==> config.mk <==
export PLATFORM = asap7
export DESIGN_NAME = uart_core
export DESIGN_NICKNAME = d
export VERILOG_FILES = /design/src/rtl/uart_core.sv
export SDC_FILE = /design/constraint.sdc
export NUM_CORES = 1
export LEC_CHECK = 0
export BUFFER_PORTS_ARGS = -buffer_cell BUFx2_ASAP7_75t_R
export CAP_MARGIN = 0
export CORE_ASPECT_RATIO = 0.8
export CORE_MARGIN = 3
export CORE_UTILIZATION = 54
export CORNER = BC
export DETAILED_ROUTE_END_ITERATION = 8
export PLACE_DENSITY = 0.8
export SYNTH_ARGS = -nofsm -noshare
export SYNTH_HDL_FRONTEND = slang
export SYNTH_SLANG_ARGS = --single-unit
==> constraint.sdc <==
# times in ps, capacitances in fF
create_clock -name clk -period 190 [get_ports clk]
set_input_delay 19 -clock clk [delete_from_list [all_inputs] [get_ports clk]]
set_output_delay 19 -clock clk [all_outputs]
set_load 0.5 [all_outputs]
==> src/rtl/uart_core.sv <==
// uart_core: parametrised UART transceiver. Compile-time frame format
// (5-8 data bits, none/odd/even parity, 1 or 2 stop bits), 16x oversampled
// receiver with start-bit glitch filter, and an independent transmitter.
//
// Handshakes (both directions): a transfer happens on a rising edge where
// valid and ready are both high. tx_valid may be raised at any time; tx_ready
// is high only while the transmitter is idle. rx_valid stays high with
// rx_data/flags stable until the edge where rx_ready is also high.
module uart_core #(
    parameter int CLK_HZ    = 50_000_000,
    parameter int BAUD      = 115_200,
    parameter int DATA_BITS = 8,
    parameter int PARITY    = 0,
    parameter int STOP_BITS = 1
) (
    input  logic                 clk,
    input  logic                 reset,
    input  logic                 tx_valid,
    input  logic [DATA_BITS-1:0] tx_data,
    output logic                 tx_ready,
    output logic                 tx,
    input  logic                 rx,
    output logic                 rx_valid,
    input  logic                 rx_ready,
    output logic [DATA_BITS-1:0] rx_data,
    output logic                 rx_frame_err,
    output logic                 rx_parity_err,
    output logic                 rx_overrun
);

    localparam int TICK_DIV = CLK_HZ / (BAUD * 16);
    localparam int TICK_W   = (TICK_DIV > 1) ? $clog2(TICK_DIV) : 1;
    localparam int BIT_CLKS = 16 * TICK_DIV;
    localparam int BIT_W    = $clog2(BIT_CLKS);

    localparam logic [TICK_W-1:0] TICK_LAST = TICK_W'(TICK_DIV - 1);
    localparam logic [BIT_W-1:0]  BIT_LAST  = BIT_W'(BIT_CLKS - 1);
    localparam logic [2:0]        DATA_LAST = 3'(DATA_BITS - 1);
    localparam logic [2:0]        STOP_LAST = 3'(STOP_BITS - 1);

    // Reject unusable configurations at elaboration time.
    if (TICK_DIV < 1) begin : g_bad_div
        $error("uart_core: CLK_HZ too low for BAUD (TICK_DIV < 1)");
    end
    if (DATA_BITS < 5 || DATA_BITS > 8) begin : g_bad_data
        $error("uart_core: DATA_BITS must be 5..8");
    end
    if (PARITY < 0 || PARITY > 2) begin : g_bad_parity
        $error("uart_core: PARITY must be 0, 1 or 2");
    end
    if (STOP_BITS < 1 || STOP_BITS > 2) begin : g_bad_stop
        $error("uart_core: STOP_BITS must be 1 or 2");
    end

    // ------------------------------------------------------------------
    // 16x tick generator (RX only; TX has its own bit timer)
    // ------------------------------------------------------------------
    logic [TICK_W-1:0] tick_cnt_q, tick_cnt_d;
    logic              tick;

    // Free-running divider; tick marks the wrap.
    always_comb begin
        tick       = (tick_cnt_q == TICK_LAST);
        tick_cnt_d = tick ? '0 : tick_cnt_q + 1'b1;
    end

    // Tick counter register.
    always_ff @(posedge clk) begin
        if (reset) tick_cnt_q <= '0;
        else       tick_cnt_q <= tick_cnt_d;
    end

    // ------------------------------------------------------------------
    // Transmitter
    // ------------------------------------------------------------------
    typedef enum logic [2:0] {
        TX_IDLE, TX_START, TX_DATA, TX_PARITY, TX_STOP
    } tx_state_e;

    tx_state_e              tx_state_q, tx_state_d;
    logic [BIT_W-1:0]       tx_cnt_q, tx_cnt_d;
    logic [2:0]             tx_bit_q, tx_bit_d;
    logic [DATA_BITS-1:0]   tx_shift_q, tx_shift_d;
    logic                   tx_par_q, tx_par_d;
    logic                   tx_q, tx_d;

    // TX next state: the bit timer restarts at accept, so each line bit is
    // exactly BIT_CLKS clocks long regardless of the RX tick phase.
    always_comb begin
        tx_state_d = tx_state_q;
        tx_cnt_d   = tx_cnt_q;
        tx_bit_d   = tx_bit_q;
        tx_shift_d = tx_shift_q;
        tx_par_d   = tx_par_q;
        tx_d       = tx_q;
        if (tx_state_q == TX_IDLE) begin
            tx_d = 1'b1;
            if (tx_valid) begin
                tx_shift_d = tx_data;
                tx_par_d   = (PARITY == 1) ? ~^tx_data : ^tx_data;
                tx_cnt_d   = '0;
                tx_state_d = TX_START;
                tx_d       = 1'b0;
            end
        end else if (tx_cnt_q != BIT_LAST) begin
            tx_cnt_d = tx_cnt_q + 1'b1;
        end else begin
            tx_cnt_d = '0;
            case (tx_state_q)
                TX_START: begin
                    tx_state_d = TX_DATA;
                    tx_bit_d   = '0;
                    tx_d       = tx_shift_q[0];
                end
                TX_DATA: begin
                    if (tx_bit_q == DATA_LAST) begin
                        tx_bit_d = '0;
                        if (PARITY != 0) begin
                            tx_state_d = TX_PARITY;
                            tx_d       = tx_par_q;
                        end else begin
                            tx_state_d = TX_STOP;
                            tx_d       = 1'b1;
                        end
                    end else begin
                        tx_bit_d   = tx_bit_q + 3'd1;
                        tx_shift_d = tx_shift_q >> 1;
                        tx_d       = tx_shift_q[1];
                    end
                end
                TX_PARITY: begin
                    tx_state_d = TX_STOP;
                    tx_bit_d   = '0;
                    tx_d       = 1'b1;
                end
                TX_STOP: begin
                    tx_d = 1'b1;
                    if (tx_bit_q == STOP_LAST) tx_state_d = TX_IDLE;
                    else                       tx_bit_d   = tx_bit_q + 3'd1;
                end
                default: begin
                    tx_state_d = TX_IDLE;
                    tx_d       = 1'b1;
                end
            endcase
        end
    end

    // TX registers; reset aborts any frame and drives the line idle.
    always_ff @(posedge clk) begin
        if (reset) begin
            tx_state_q <= TX_IDLE;
            tx_cnt_q   <= '0;
            tx_bit_q   <= '0;
            tx_shift_q <= '0;
            tx_par_q   <= 1'b0;
            tx_q       <= 1'b1;
        end else begin
            tx_state_q <= tx_state_d;
            tx_cnt_q   <= tx_cnt_d;
            tx_bit_q   <= tx_bit_d;
            tx_shift_q <= tx_shift_d;
            tx_par_q   <= tx_par_d;
            tx_q       <= tx_d;
        end
    end

    assign tx_ready = (tx_state_q == TX_IDLE);
    assign tx       = tx_q;

    // ------------------------------------------------------------------
    // Receiver
    // ------------------------------------------------------------------
    typedef enum logic [2:0] {
        RX_IDLE, RX_START, RX_DATA, RX_PARITY, RX_STOP
    } rx_state_e;

    logic                 rx_s1_q, rx_s2_q;
    rx_state_e            rx_state_q, rx_state_d;
    logic [3:0]           rx_cnt_q, rx_cnt_d;
    logic [2:0]           rx_bit_q, rx_bit_d;
    logic [DATA_BITS-1:0] rx_shift_q, rx_shift_d;
    logic                 rx_par_q, rx_par_d;
    logic                 rx_done;
    logic                 rx_stop_bad;
    logic                 rx_par_bad;

    logic                 rx_valid_q, rx_valid_d;
    logic [DATA_BITS-1:0] rx_data_q, rx_data_d;
    logic                 rx_fe_q, rx_fe_d;
    logic                 rx_pe_q, rx_pe_d;
    logic                 rx_ovr_q, rx_ovr_d;

    // Two-flop synchroniser for the asynchronous rx pin; idles high.
    always_ff @(posedge clk) begin
        if (reset) begin
            rx_s1_q <= 1'b1;
            rx_s2_q <= 1'b1;
        end else begin
            rx_s1_q <= rx;
            rx_s2_q <= rx_s1_q;
        end
    end

    // RX next state: half a bit into START re-checks the line (glitch
    // filter), then every 16 ticks samples mid-bit. Only the first stop bit
    // is checked so a following start edge is caught without delay.
    always_comb begin
        rx_state_d  = rx_state_q;
        rx_cnt_d    = rx_cnt_q;
        rx_bit_d    = rx_bit_q;
        rx_shift_d  = rx_shift_q;
        rx_par_d    = rx_par_q;
        rx_done     = 1'b0;
        rx_stop_bad = 1'b0;
        if (tick) begin
            case (rx_state_q)
                RX_IDLE: begin
                    if (!rx_s2_q) begin
                        rx_state_d = RX_START;
                        rx_cnt_d   = '0;
                    end
                end
                RX_START: begin
                    if (rx_cnt_q == 4'd7) begin
                        rx_cnt_d = '0;
                        rx_bit_d = '0;
                        rx_state_d = rx_s2_q ? RX_IDLE : RX_DATA;
                    end else begin
                        rx_cnt_d = rx_cnt_q + 4'd1;
                    end
                end
                RX_DATA: begin
                    rx_cnt_d = rx_cnt_q + 4'd1;
                    if (rx_cnt_q == 4'd15) begin
                        rx_shift_d = {rx_s2_q, rx_shift_q[DATA_BITS-1:1]};
                        if (rx_bit_q == DATA_LAST)
                            rx_state_d = (PARITY != 0) ? RX_PARITY : RX_STOP;
                        else
                            rx_bit_d = rx_bit_q + 3'd1;
                    end
                end
                RX_PARITY: begin
                    rx_cnt_d = rx_cnt_q + 4'd1;
                    if (rx_cnt_q == 4'd15) begin
                        rx_par_d   = rx_s2_q;
                        rx_state_d = RX_STOP;
                    end
                end
                RX_STOP: begin
                    rx_cnt_d = rx_cnt_q + 4'd1;
                    if (rx_cnt_q == 4'd15) begin
                        rx_done     = 1'b1;
                        rx_stop_bad = !rx_s2_q;
                        rx_state_d  = RX_IDLE;
                    end
                end
                default: rx_state_d = RX_IDLE;
            endcase
        end
    end

    // RX output holding register: an acknowledge frees the slot in the same
    // edge a new frame may load it; a frame arriving into a held slot is
    // dropped and marked by the sticky overrun flag.
    always_comb begin
        rx_par_bad = 1'b0;
        if (PARITY == 1)      rx_par_bad = ~(^rx_shift_q ^ rx_par_q);
        else if (PARITY == 2) rx_par_bad = ^rx_shift_q ^ rx_par_q;
        rx_valid_d = rx_valid_q & ~rx_ready;
        rx_data_d  = rx_data_q;
        rx_fe_d    = rx_fe_q;
        rx_pe_d    = rx_pe_q;
        rx_ovr_d   = rx_ovr_q;
        if (rx_done) begin
            if (rx_valid_d) begin
                rx_ovr_d = 1'b1;
            end else begin
                rx_valid_d = 1'b1;
                rx_data_d  = rx_shift_q;
                rx_fe_d    = rx_stop_bad;
                rx_pe_d    = rx_par_bad;
            end
        end
    end

    // RX registers; reset drops any partial frame and clears all flags.
    always_ff @(posedge clk) begin
        if (reset) begin
            rx_state_q <= RX_IDLE;
            rx_cnt_q   <= '0;
            rx_bit_q   <= '0;
            rx_shift_q <= '0;
            rx_par_q   <= 1'b0;
            rx_valid_q <= 1'b0;
            rx_data_q  <= '0;
            rx_fe_q    <= 1'b0;
            rx_pe_q    <= 1'b0;
            rx_ovr_q   <= 1'b0;
        end else begin
            rx_state_q <= rx_state_d;
            rx_cnt_q   <= rx_cnt_d;
            rx_bit_q   <= rx_bit_d;
            rx_shift_q <= rx_shift_d;
            rx_par_q   <= rx_par_d;
            rx_valid_q <= rx_valid_d;
            rx_data_q  <= rx_data_d;
            rx_fe_q    <= rx_fe_d;
            rx_pe_q    <= rx_pe_d;
            rx_ovr_q   <= rx_ovr_d;
        end
    end

    assign rx_valid      = rx_valid_q;
    assign rx_data       = rx_data_q;
    assign rx_frame_err  = rx_fe_q;
    assign rx_parity_err = rx_pe_q;
    assign rx_overrun    = rx_ovr_q;

endmodule

# Word level (Yosys, flattened, before mapping)
# Cells that the tools add are included.
[word_totals]
register_bits = 60
elab_cells = 117
[classes]
n_eq_ne = 27
n_bitwise = 5
n_reduce_logical = 20
n_addsub = 5
muxes = 44
[ops]
columns = ["operator", "count"]
rows = [
  ["$mux 3", 16],
  ["$mux 8", 5],
  ["$mux 9", 3],
  ["$ne 2x2->1 const B", 11],
  ["$pmux 3 s5", 1],
  ["$eq 3x2->1 const B", 4],
  ["$eq 3x3->1 const B", 4],
  ["$pmux 3 s4", 1],
  ["$pmux 4 s3", 1],
  ["$reduce_and 4->1", 3],
  ["$mux 1", 11],
  ["$add 9x1->9 const B", 1],
  ["$logic_not 3->1", 3],
  ["$ne 9x9->1 const B", 1],
  ["$pmux 3 s3", 1],
  ["$mux 4", 2],
  ["$reduce_and 7->1", 1],
  ["$add 3x1->3 const B", 2],
  ["$eq 3x1->1 const B", 2],
  ["$ne 3x3->1 const B", 2],
  ["$pmux 3 s2", 1],
  ["$reduce_and 3->1", 2],
  ["$reduce_bool 3->1", 2],
  ["$add 5x1->5 const B", 1],
  ["other kinds (14)", 20],
]

# Logic depth before layout (Yosys ltp)
# Gate-level depths: netlist (run 1).
[depth]
ltp_word = 5
ltp_mapped = 8

# Worst setup path after synthesis (run 1)
# No wires, ideal clock.
[synth_path]
path_kind = "register -> register"
from = "register tick_cnt_q[2]"
to = "register rx_bit_q[1]"
path_slack_ps = -17.3
t_arrival_ps = 193.4
setup_ps = 13.9
period_less_slack_ps = 207.3
t_required_ps = 176.1
stages_incl_launch_ff = 7
cell_sequence = "DFFHQNx1 > INVx1 > OR5x2 > OR5x1 > BUFx6f > OR4x1 > AOI21x1"
[synth_between]
elab_chain_len = 2
[synth_lines]
columns = ["element", "line", "text"]
rows = [
  ["from (decl)", "58", "logic [TICK_W-1:0] tick_cnt_q, tick_cnt_d;"],
  ["from (signal assigned)", "70", "else tick_cnt_q <= tick_cnt_d;"],
  ["$eq 5x5->1", "63", "tick = (tick_cnt_q == TICK_LAST);"],
  ["$reduce_and 5->1 (no source line)", "n/a", ""],
  ["to (signal assigned)", "303", "rx_bit_q <= rx_bit_d;"],
  ["to (decl)", "181", "logic [2:0] rx_bit_q, rx_bit_d;"],
]
# No other way between the ends.
# A chain may end at the register's enable or synchronous reset.

# Final worst setup path (run 1)
[layout_path]
from = "register tick_cnt_q[2]"
to = "register rx_shift_q[4]"
[layout_between]
elab_chain_len = 2
[layout_lines]
columns = ["element", "line", "text"]
rows = [
  ["$eq 5x5->1", "63", ""],
  ["$reduce_and 3->1 (no source line)", "n/a", ""],
  ["to (signal assigned)", "304", "rx_shift_q <= rx_shift_d;"],
  ["to (decl)", "182", "logic [DATA_BITS-1:0] rx_shift_q, rx_shift_d;"],
]
# No other way between the ends.

==> flow_summary.ini, run 1 <==
[clock_network]
clockBufferDepth = 2
cts_root_buf = BUFx2
h-tree-depth = 3
cts_tree = done
cts_buffers = 9
cts.clk_slew.worst_paths_ps = 27
clk_latency_ps = 47
clock_sinks = 60

[worst_setup_path]
crit-reg2reg-launch = tick_cnt_q[2]
crit_start = tick_cnt_q[2]
crit_path_start_kind = register
timing_worst_setup_path_type = register to register
crit_buf_inv = 2
slowest_delay_ps = 49
cpMaxStageDelayCell = DFFHQNx2
cp_max_fo = 8
cp-end-kind = register
crit_arrival_ps = 226
worstPathRequired_ps = 228
path_delay_family = simple AND/OR/NAND/NOR gates
path_cells = INVx2, OR5x2, OR5x1, BUFx6f, NAND2x1, OA211x2

[sta]
max_freq_mhz = 5320
fin_crit_sh_pct = 98.8
slew_viol_final = 0
period_needed_ps = 188
finClkSkew_ps = 4.06
grt_setup_unrepaired = no
setup_viol = 0
relSlewSlack_pct = 79.0
layout_setup_ws_ps = 2.20
hold_viol = 0
worst_slew_pin_slew_ps = 67.1

[detailed_routing]
wirelength_um = 909
drt_iter0_drc = 85
wl_m3_um = 440
drc = 0
wl_per_cell_um = 1.83
dr_wl_m4_um = 88
viasPerCell = 6.99
wl_m2_um = 345
ant_nets = 0
dr.pass1.iters = 4
vias = 3468

[grt]
grt_pass1_vias = 3261
grt_pass1_wl_um = 1450
grt_max_degree = 46
grt_use_total_pct = 4.72
overflow = 0

[synthesis]
syn_area_um2 = 45.6
netlist_top_cells_area = DFFHQNx1, OA211x2, NAND2x1, OA21x2, INVx1
synth_fp_nets = 379
ys_seq_area_share_pct = 38.4
ys_ff_latch = 60
yosysUniqueCellTypes = 35
yosysWarnings = 1
synthCells = 366
yosysTopAreaCell = DFFHQNx1
yosysTopAreaCellShare_pct = 38.4
avgSynthCellArea_um2 = 0.125

[cells_and_area]
nFillCells = 410
nets = 446
multi_input_area_um2 = 24.7
drive_above_1_share_pct = 40.4
syn_to_final_growth_pct = 20.7
diodes = 0
register_area_um2 = 17.6

[hold_path]
hp-class = primary input to register
min_from = tx_data[3]

[flow_run]
maxCapViolations = 0

[floorplanning]
die_y_um = 14.2
core_area_um2 = 79.9
die_w_um = 16.3
start_util_pct = 57.1
io_pins = 27
die_area_um2 = 231
rows = 29

[power_and_ir_drop]
total_power_mw = 1.13
irDropWorstVdd_uv = 6610
power_density_mw_per_mm2 = 20500
p_leak_nw = 38.3

[place]
port_buffers = 25
routabilityCongestion = 0.537
hpwl_um = 654
post-place-ws_ps = 2.87

[outcome]
status = finished clean
==> Yosys cell counts, drive strengths merged <==
cell type / count
AND2: 11
AND3: 18
AND4: 9
AND5: 4
AO21: 20
AO221: 1
AO32: 2
AOI21: 12
AOI211: 3
AOI221: 1
BUF: 22
DFFHQN: 60
INV: 47
NAND2: 40
NAND3: 2
NOR2: 21
NOR3: 2
OA21: 20
OA211: 30
OA31: 1
OAI21: 4
OAI22: 2
OR2: 4
OR3: 16
OR4: 7
OR5: 4
TIELO: 1
XOR2: 2
==> cell usage in the layout (no fill, tap or decap), types with 4 or more instances in the layout <==
| cell | netlist | routed |
|---|---|---|
| NAND2x1 | 39 | 38 |
| OA211x2 | 30 | 30 |
| AO21x1 | 20 | 20 |
| OR2x2 | 4 | 4 |
| AND2x2 | 11 | 10 |
| OA21x2 | 20 | 20 |
| DFFHQNx1 | 60 | 55 |
| NOR2x1 | 21 | 21 |
| INVx1 | 45 | 44 |
| BUFx6f | 2 | 4 |
| BUFx2 | 18 | 44 |
| OR4x1 | 7 | 7 |
| AOI21x1 | 12 | 12 |
| OAI21x1 | 4 | 4 |
| AND4x1 | 9 | 8 |
| OR3x1 | 16 | 16 |
| AND3x1 | 18 | 17 |
| DFFHQNx2 | 0 | 5 |
| BUFx3 | 2 | 38 |
==> path summary, 6_finish.rpt <==
path | end | slack [ps] | cells past startpoint
setup / recovery | rx_shift_q[4] | 2 | 6
hold / removal | tx_shift_q[3] | 4 | 3
setup reg to reg | rx_shift_q[4] | 2 | 6
hold reg to reg | rx_s2_q | 29 | 1
==> metal layers <==
metal | track usage (%) | part of all wire (%)
M7 | 0 | 0
M2 | 10.0 | 38
M3 | 9.38 | 48
M5 | 1.65 | 3.7
M6 | 0 | 0
M4 | 1.79 | 9.7
==> cells by family (layout without fill, tap and decap cells) <==
family                 after synthesis  after routing  share of synthesized area [%]
XOR/XNOR                             2              2                          0.703
other                                1              1                         0.0959
AND/OR/NAND/NOR                    138            138                           28.7
AO/OA/AOI/OAI                       96             97                           23.7
buffers and inverters               69            140                           8.50
flip-flops                          60             60                           38.4
==> cell type report <==
type / instances / share of cell area, %
clock buffer: 13 / 3.63
sequential: 60 / 31.9
inverter: 47 / 3.87
timing repair buffer: 77 / 11.7
tap: 58 / 3.07
multi-input combinational: 237 / 44.8
clock inverter: 3 / 0.953
tie: 1 / 0.0794
==> tightest hold or removal path, delay by kind of cell <==
family / cells / cell delay [ps]
AOI/OAI and AO/OA: 2 / 34
buffers and inverters: 1 / 10
==> power breakdown <==
group	leakage (nW)	internal, mW	switching, mW
Clock	2.02	0.288	0.209
Sequential	9.98	0.491	0.0111
Combinational	26.3	0.0634	0.0667
==> stage by stage <==
step	TNS, ps	util (%)	hold WS (ps)	std cells	cell area (µm²)
after floorplan	-61.9	-	23.6	366	46.0
after global placement	0	63.5	30.7	461	50.7
after detailed placement	0	63.5	30.9	461	50.7
after CTS	0	67.6	1.94	487	54.0
after global routing	0	68.9	0.464	496	55.1
final	0	68.9	3.67	496	55.1
==> registers in the layout, indices dropped and copies added (netlist names), 4 cells and up <==
register / flops
tx_cnt_q: 9
rx_data: 8
rx_shift_q: 8
tx_shift_q: 8
tick_cnt_q: 5
rx_cnt_q: 4
==> repair_timing <==
action                     CTS  global route
pin swaps                    0             7
setup endpoints to repair    1            11
setup buffers                0             8
gates cloned                 0             1
hold endpoints to repair    10             0
hold buffers                10             0
gates resized for setup      1             3
No activity file was read; power rests on OpenSTA's default activity.
==> run 2, diff against run 1 <==
RECOVER_POWER = 100   (was not set)
==> run 2 against run 1 <==
  * Fmax is 0.43% higher
  * Clock skew hardly changed
  * Sequential share of layout area about the same
  * Flip-flop and latch count did not move
  * Count of clock-buffer cells in the layout is the same
  * Largest power group unchanged
==> flow_summary.ini, run 2 (synthesized netlist as in run 1, its figures left out) <==
[clock_network]
cts_tree = done
cts_root_buf = BUFx2
cts_buffers = 9
clockBufferDepth = 2
clock_sinks = 60
cts.clk_slew.worst_paths_ps = 28
clk_latency_ps = 47
h-tree-depth = 3

[cells_and_area]
largest_reg_flops = 9
drive_above_1_share_pct = 40.4
mostFrequentLayoutCells = DFFHQNx1, BUFx2, INVx1
post_layout_nonfiller_instances = 496
final_common_cell = DFFHQNx1
nets = 446
syn_to_final_growth_pct = 20.7
diodes = 0
top_register = tx_cnt_q

[grt]
grt_max_degree = 46
grt_use_total_pct = 4.72
grt_pass1_wl_um = 1450
overflow = 0
grt_pass1_vias = 3261

[detailed_routing]
drt_iter0_drc = 84
dr.pass1.iters = 3
ant_nets = 0
dr_wl_m4_um = 88
wirelength_um = 910
viasPerCell = 6.96
wl_m3_um = 439
drc = 0
vias = 3452
wl_m2_um = 346
wl_per_cell_um = 1.83

[worst_setup_path]
crit_path_start_kind = register
path_cells = INVx2, OR5x2, OR5x1, BUFx6f, NAND2x2, OA211x2
path_delay_family = simple AND/OR/NAND/NOR gates
slowest_delay_ps = 48
worstPathRequired_ps = 228
cp_max_fo = 8
cp-end-kind = register
crit_buf_inv = 2
timing_worst_setup_path_type = register to register
cpMaxStageDelayCell = DFFHQNx2
crit_arrival_ps = 225

[sta]
fin_hold_ws_ps = 3.51
finClkSkew_ps = 4.08
relSlewSlack_pct = 79.7
slew_viol_final = 0
setup_viol = 0
hold_viol = 0
fin_crit_sh_pct = 98.4
period_needed_ps = 187
worst_slew_pin_slew_ps = 64.9
grt_setup_unrepaired = no
max_freq_mhz = 5350

[floorplanning]
die_area_um2 = 231
die_w_um = 16.3
die_y_um = 14.2
core_area_um2 = 79.9
rows = 29
start_util_pct = 57.1
io_pins = 27

[place]
place_inst = 461
hpwl_um = 654
routabilityCongestion = 0.537
port_buffers = 25

[power_and_ir_drop]
clkPwrFrac_pct = 44.1
switching_share_pct = 25.4
p_sw_uw = 287
p_leak_nw = 38.2
p_comb_share_pct = 11.5
power_density_mw_per_mm2 = 20500
seqPwrFrac_pct = 44.5
p_int_uw = 842
irDropWorstVdd_uv = 6600

[outcome]
status = finished clean

[flow_run]
maxCapViolations = 0

[hold_path]
hp-class = primary input to register
[run 2: what timing repair did]
action / 4_1_cts / 5_1_grt
cloned: 0 / 1
hold buffers: 10 / 0
setup buffers: 0 / 8
setup endpoints to repair: 1 / 11
endpoints found under the hold margin: 10 / 0
pin swaps: 0 / 7
resized for setup: 1 / 3
[run 2: metrics by stage]
stage	util [%]	TNS (ps)	cell area (µm²)	power [mW]	setup slack, ps
after floorplan	-	-61.9	46.0	0.618	-11.2
after global placement	63.5	0	50.7	0.641	5.35
after detailed placement	63.5	0	50.7	0.643	2.87
after CTS	67.6	0	54.0	1.13	1.51
after global routing	68.9	0	55.0	1.15	0.0391
final	68.9	0	55.0	1.13	3.00
[run 2: cell type report]
| cell class | count | area [µm²] |
|---|---|---|
| Timing Repair Buffer | 77 | 6.42 |
| Sequential cell | 60 | 17.6 |
| Clock buffer | 13 | 2.00 |
| Multi-Input combinational cell | 237 | 24.7 |
| Tie cell | 1 | 0.0437 |
| Clock inverter | 3 | 0.525 |
| Inverter | 47 | 2.13 |
| Fill cell | 411 | 24.9 |
| Tap cell | 58 | 1.69 |
[run 2: worst reg2reg max path: stages, from the launching register on]
cell and delay [ps]:
DFFHQNx2 48, INVx2 7, OR5x2 40, OR5x1 36
BUFx6f 19, NAND2x2 8, OA211x2 20
[run 2: per-layer routing]
| metal | track usage (%) | share of wire (%) |
|---|---|---|
| M5 | 1.65 | 3.8 |
| M6 | 0 | 0 |
| M7 | 0 | 0 |
| M2 | 10.0 | 38 |
| M3 | 9.38 | 48 |
| M4 | 1.79 | 9.7 |
[run 2: path summary, 6_finish.rpt]
path | from | endpoint | slack, ps | cells after the start
max | tick_cnt_q[2] | rx_shift_q[2] | 3 | 6
min | tx_data[3] | tx_shift_q[3] | 4 | 3
max reg2reg | tick_cnt_q[2] | rx_shift_q[2] | 3 | 6
min reg2reg | rx_s1_q | rx_s2_q | 29 | 1
[run 2: power groups by stage]
stage	Clock (mW)	Combinational, mW	Sequential, mW
global route	0.514	0.135	0.503
global placement	0	0.121	0.521
CTS	0.501	0.127	0.502
finish	0.498	0.130	0.502
floorplan	0	0.0957	0.522
detailed placement	0	0.122	0.521
==> run 3, diff against run 2 <==
CTS_CLUSTER_SIZE = 14   (was not set)
SETUP_SLACK_MARGIN = 10.0   (was not set)
==> run 3 against run 2 <==
  * Setup slack lost 2.2 ps
  * Clock skew up 0.78 ps
  * Non-clock buffer count is 14 higher
  * Critical path depth unchanged
  * Die area unchanged
  * Power is 11% lower
  * Sequential power barely moved
  * Final cell count up 2.8%
==> flow_summary.ini, run 3 (synthesized netlist as in run 1, its figures left out) <==
[cells_and_area]
diodes = 0
syn_to_final_growth_pct = 22.8
top_register = tx_cnt_q
largest_reg_flops = 9
nFillCells = 401
drive_above_1_share_pct = 43.1
mostFrequentLayoutCells = DFFHQNx1, BUFx3, INVx1, BUFx2, NAND2x1
final_common_cell = DFFHQNx1
final_area_um2 = 56.0
nets = 460

[clock_network]
clockBufferDepth = 2
cts_tree = done
clk_latency_ps = 47
cts_buffers = 9
cts.clk_slew.worst_paths_ps = 27
cts_root_buf = BUFx2
clock_sinks = 60
h-tree-depth = 3

[floorplanning]
io_pins = 27
start_util_pct = 57.1
die_y_um = 14.2
core_area_um2 = 79.9
rows = 29
die_w_um = 16.3
die_area_um2 = 231

[place]
post-place-ws_ps = -0.760
routabilityCongestion = 0.521
place_area_um2 = 51.5
port_buffers = 25
hpwl_um = 635

[sta]
finClkSkew_ps = 4.86
period_needed_ps = 189
layout_setup_ws_ps = 0.839
relSlewSlack_pct = 74.6
worst_slew_pin_slew_ps = 81.2
hold_viol = 0
grt_setup_unrepaired = yes
max_freq_mhz = 5290
slew_viol_final = 0
setup_viol = 0
fin_crit_sh_pct = 99.6

[power_and_ir_drop]
total_power_mw = 1.01
power_density_mw_per_mm2 = 18000
irDropWorstVdd_uv = 9100
p_leak_nw = 40.2

[worst_setup_path]
crit_path_start_kind = register
worstSetupPathDepth = 6
path_delay_family = simple AND/OR/NAND/NOR gates
path_common_cell = OA21x2
reg2reg_depth = 6
timing_worst_setup_path_type = register to register
crit_buf_inv = 1
path_cells = OR3x1, OR5x1, BUFx3, OA211x2, OA21x2, OA21x2
worstPathRequired_ps = 236
cp_max_fo = 4
cpMaxStageDelayCell = DFFHQNx1
slowest_delay_ps = 49
crit_arrival_ps = 235
cp-end-kind = register

[hold_path]
hp-class = primary input to register
min_path_cells = 3

[detailed_routing]
wl_per_cell_um = 1.81
dr.pass1.iters = 3
drc = 0
ant_nets = 0
wirelength_um = 925
viasPerCell = 6.95
vias = 3542
drt_iter0_drc = 120

[grt]
overflow = 0
grt_pass1_wl_um = 1440
grt_pass1_vias = 3174
grt_use_total_pct = 4.69
grt_max_degree = 31

[flow_run]
maxCapViolations = 0

[outcome]
status = finished clean
## run 3: cell types whose count changed in the layout (fill, tap and decap cells not counted), moves of 2 or more
cell    before  now
BUFx3       35   47
BUFx6f       4    9
BUFx2       47   43
BUFx24       2    0
INVx6        0    2
## run 3: final timing paths
check	start	endpoint	slack (ps)
min reg2reg	rx_s1_q	rx_s2_q	32
min	tx_data[6]	tx_shift_q[6]	3
max	tx_cnt_q[1]	tx_cnt_q[5]	0.8
max reg2reg	tx_cnt_q[1]	tx_cnt_q[5]	0.8
## run 3: area by class of cell
class                      instances  area, µm²  area share [%]
timing repair buffer              91       8.00            14.3
clock buffer                      11       1.12            2.00
sequential                        60       17.6            31.4
tap                               58       1.69            3.02
inverter                          47       2.16            3.85
multi-input combinational        237       24.9            44.5
clock inverter                     5      0.510           0.911
tie                                1     0.0437          0.0781
## run 3: routing by layer
layer | wire length, µm | global-route usage (%)
M2 | 378 | 10.6
M3 | 429 | 8.82
M4 | 82 | 1.71
M5 | 35 | 1.67
M6 | 0 | 0
M7 | 0 | 0
## run 3: repair_timing
action                     4_1_cts  5_1_grt
setup buffers                    8       12
hold buffers                     6        0
gates cloned                     1        1
resized for setup                8        7
hold endpoints to repair         6        0
setup endpoints to repair       31       37
pin swaps                       24       17
## run 3: per-stage QoR
stage | std cells | hold slack [ps] | TNS [ps] | util (%)
2_1_floorplan | 366 | 23.6 | -57.7 | -
3_3_place_gp | 466 | 30.9 | 0 | 64.4
3_5_place_dp | 466 | 30.8 | -0.760 | 64.4
5_1_grt | 510 | 0.918 | -2.82 | 70.1
6_report | 510 | 3.25 | 0 | 70.1
4_1_cts | 497 | 2.95 | -1.47 | 68.6
## run 3: power by group
| part | switching, mW | total [mW] | internal, mW |
|---|---|---|---|
| registers | 0.0106 | 0.502 | 0.491 |
| clock network | 0.209 | 0.366 | 0.156 |
| logic | 0.0707 | 0.141 | 0.0706 |
| total | 0.290 | 1.01 | 0.718 |
## run 3: worst register-to-register path: cells and delay by family (launching register included)
kind,cells,stage delay [ps]
AO/OA/AOI/OAI,3,55
buffers and inverters,1,19
flip-flops,1,49
AND/OR/NAND/NOR,2,66
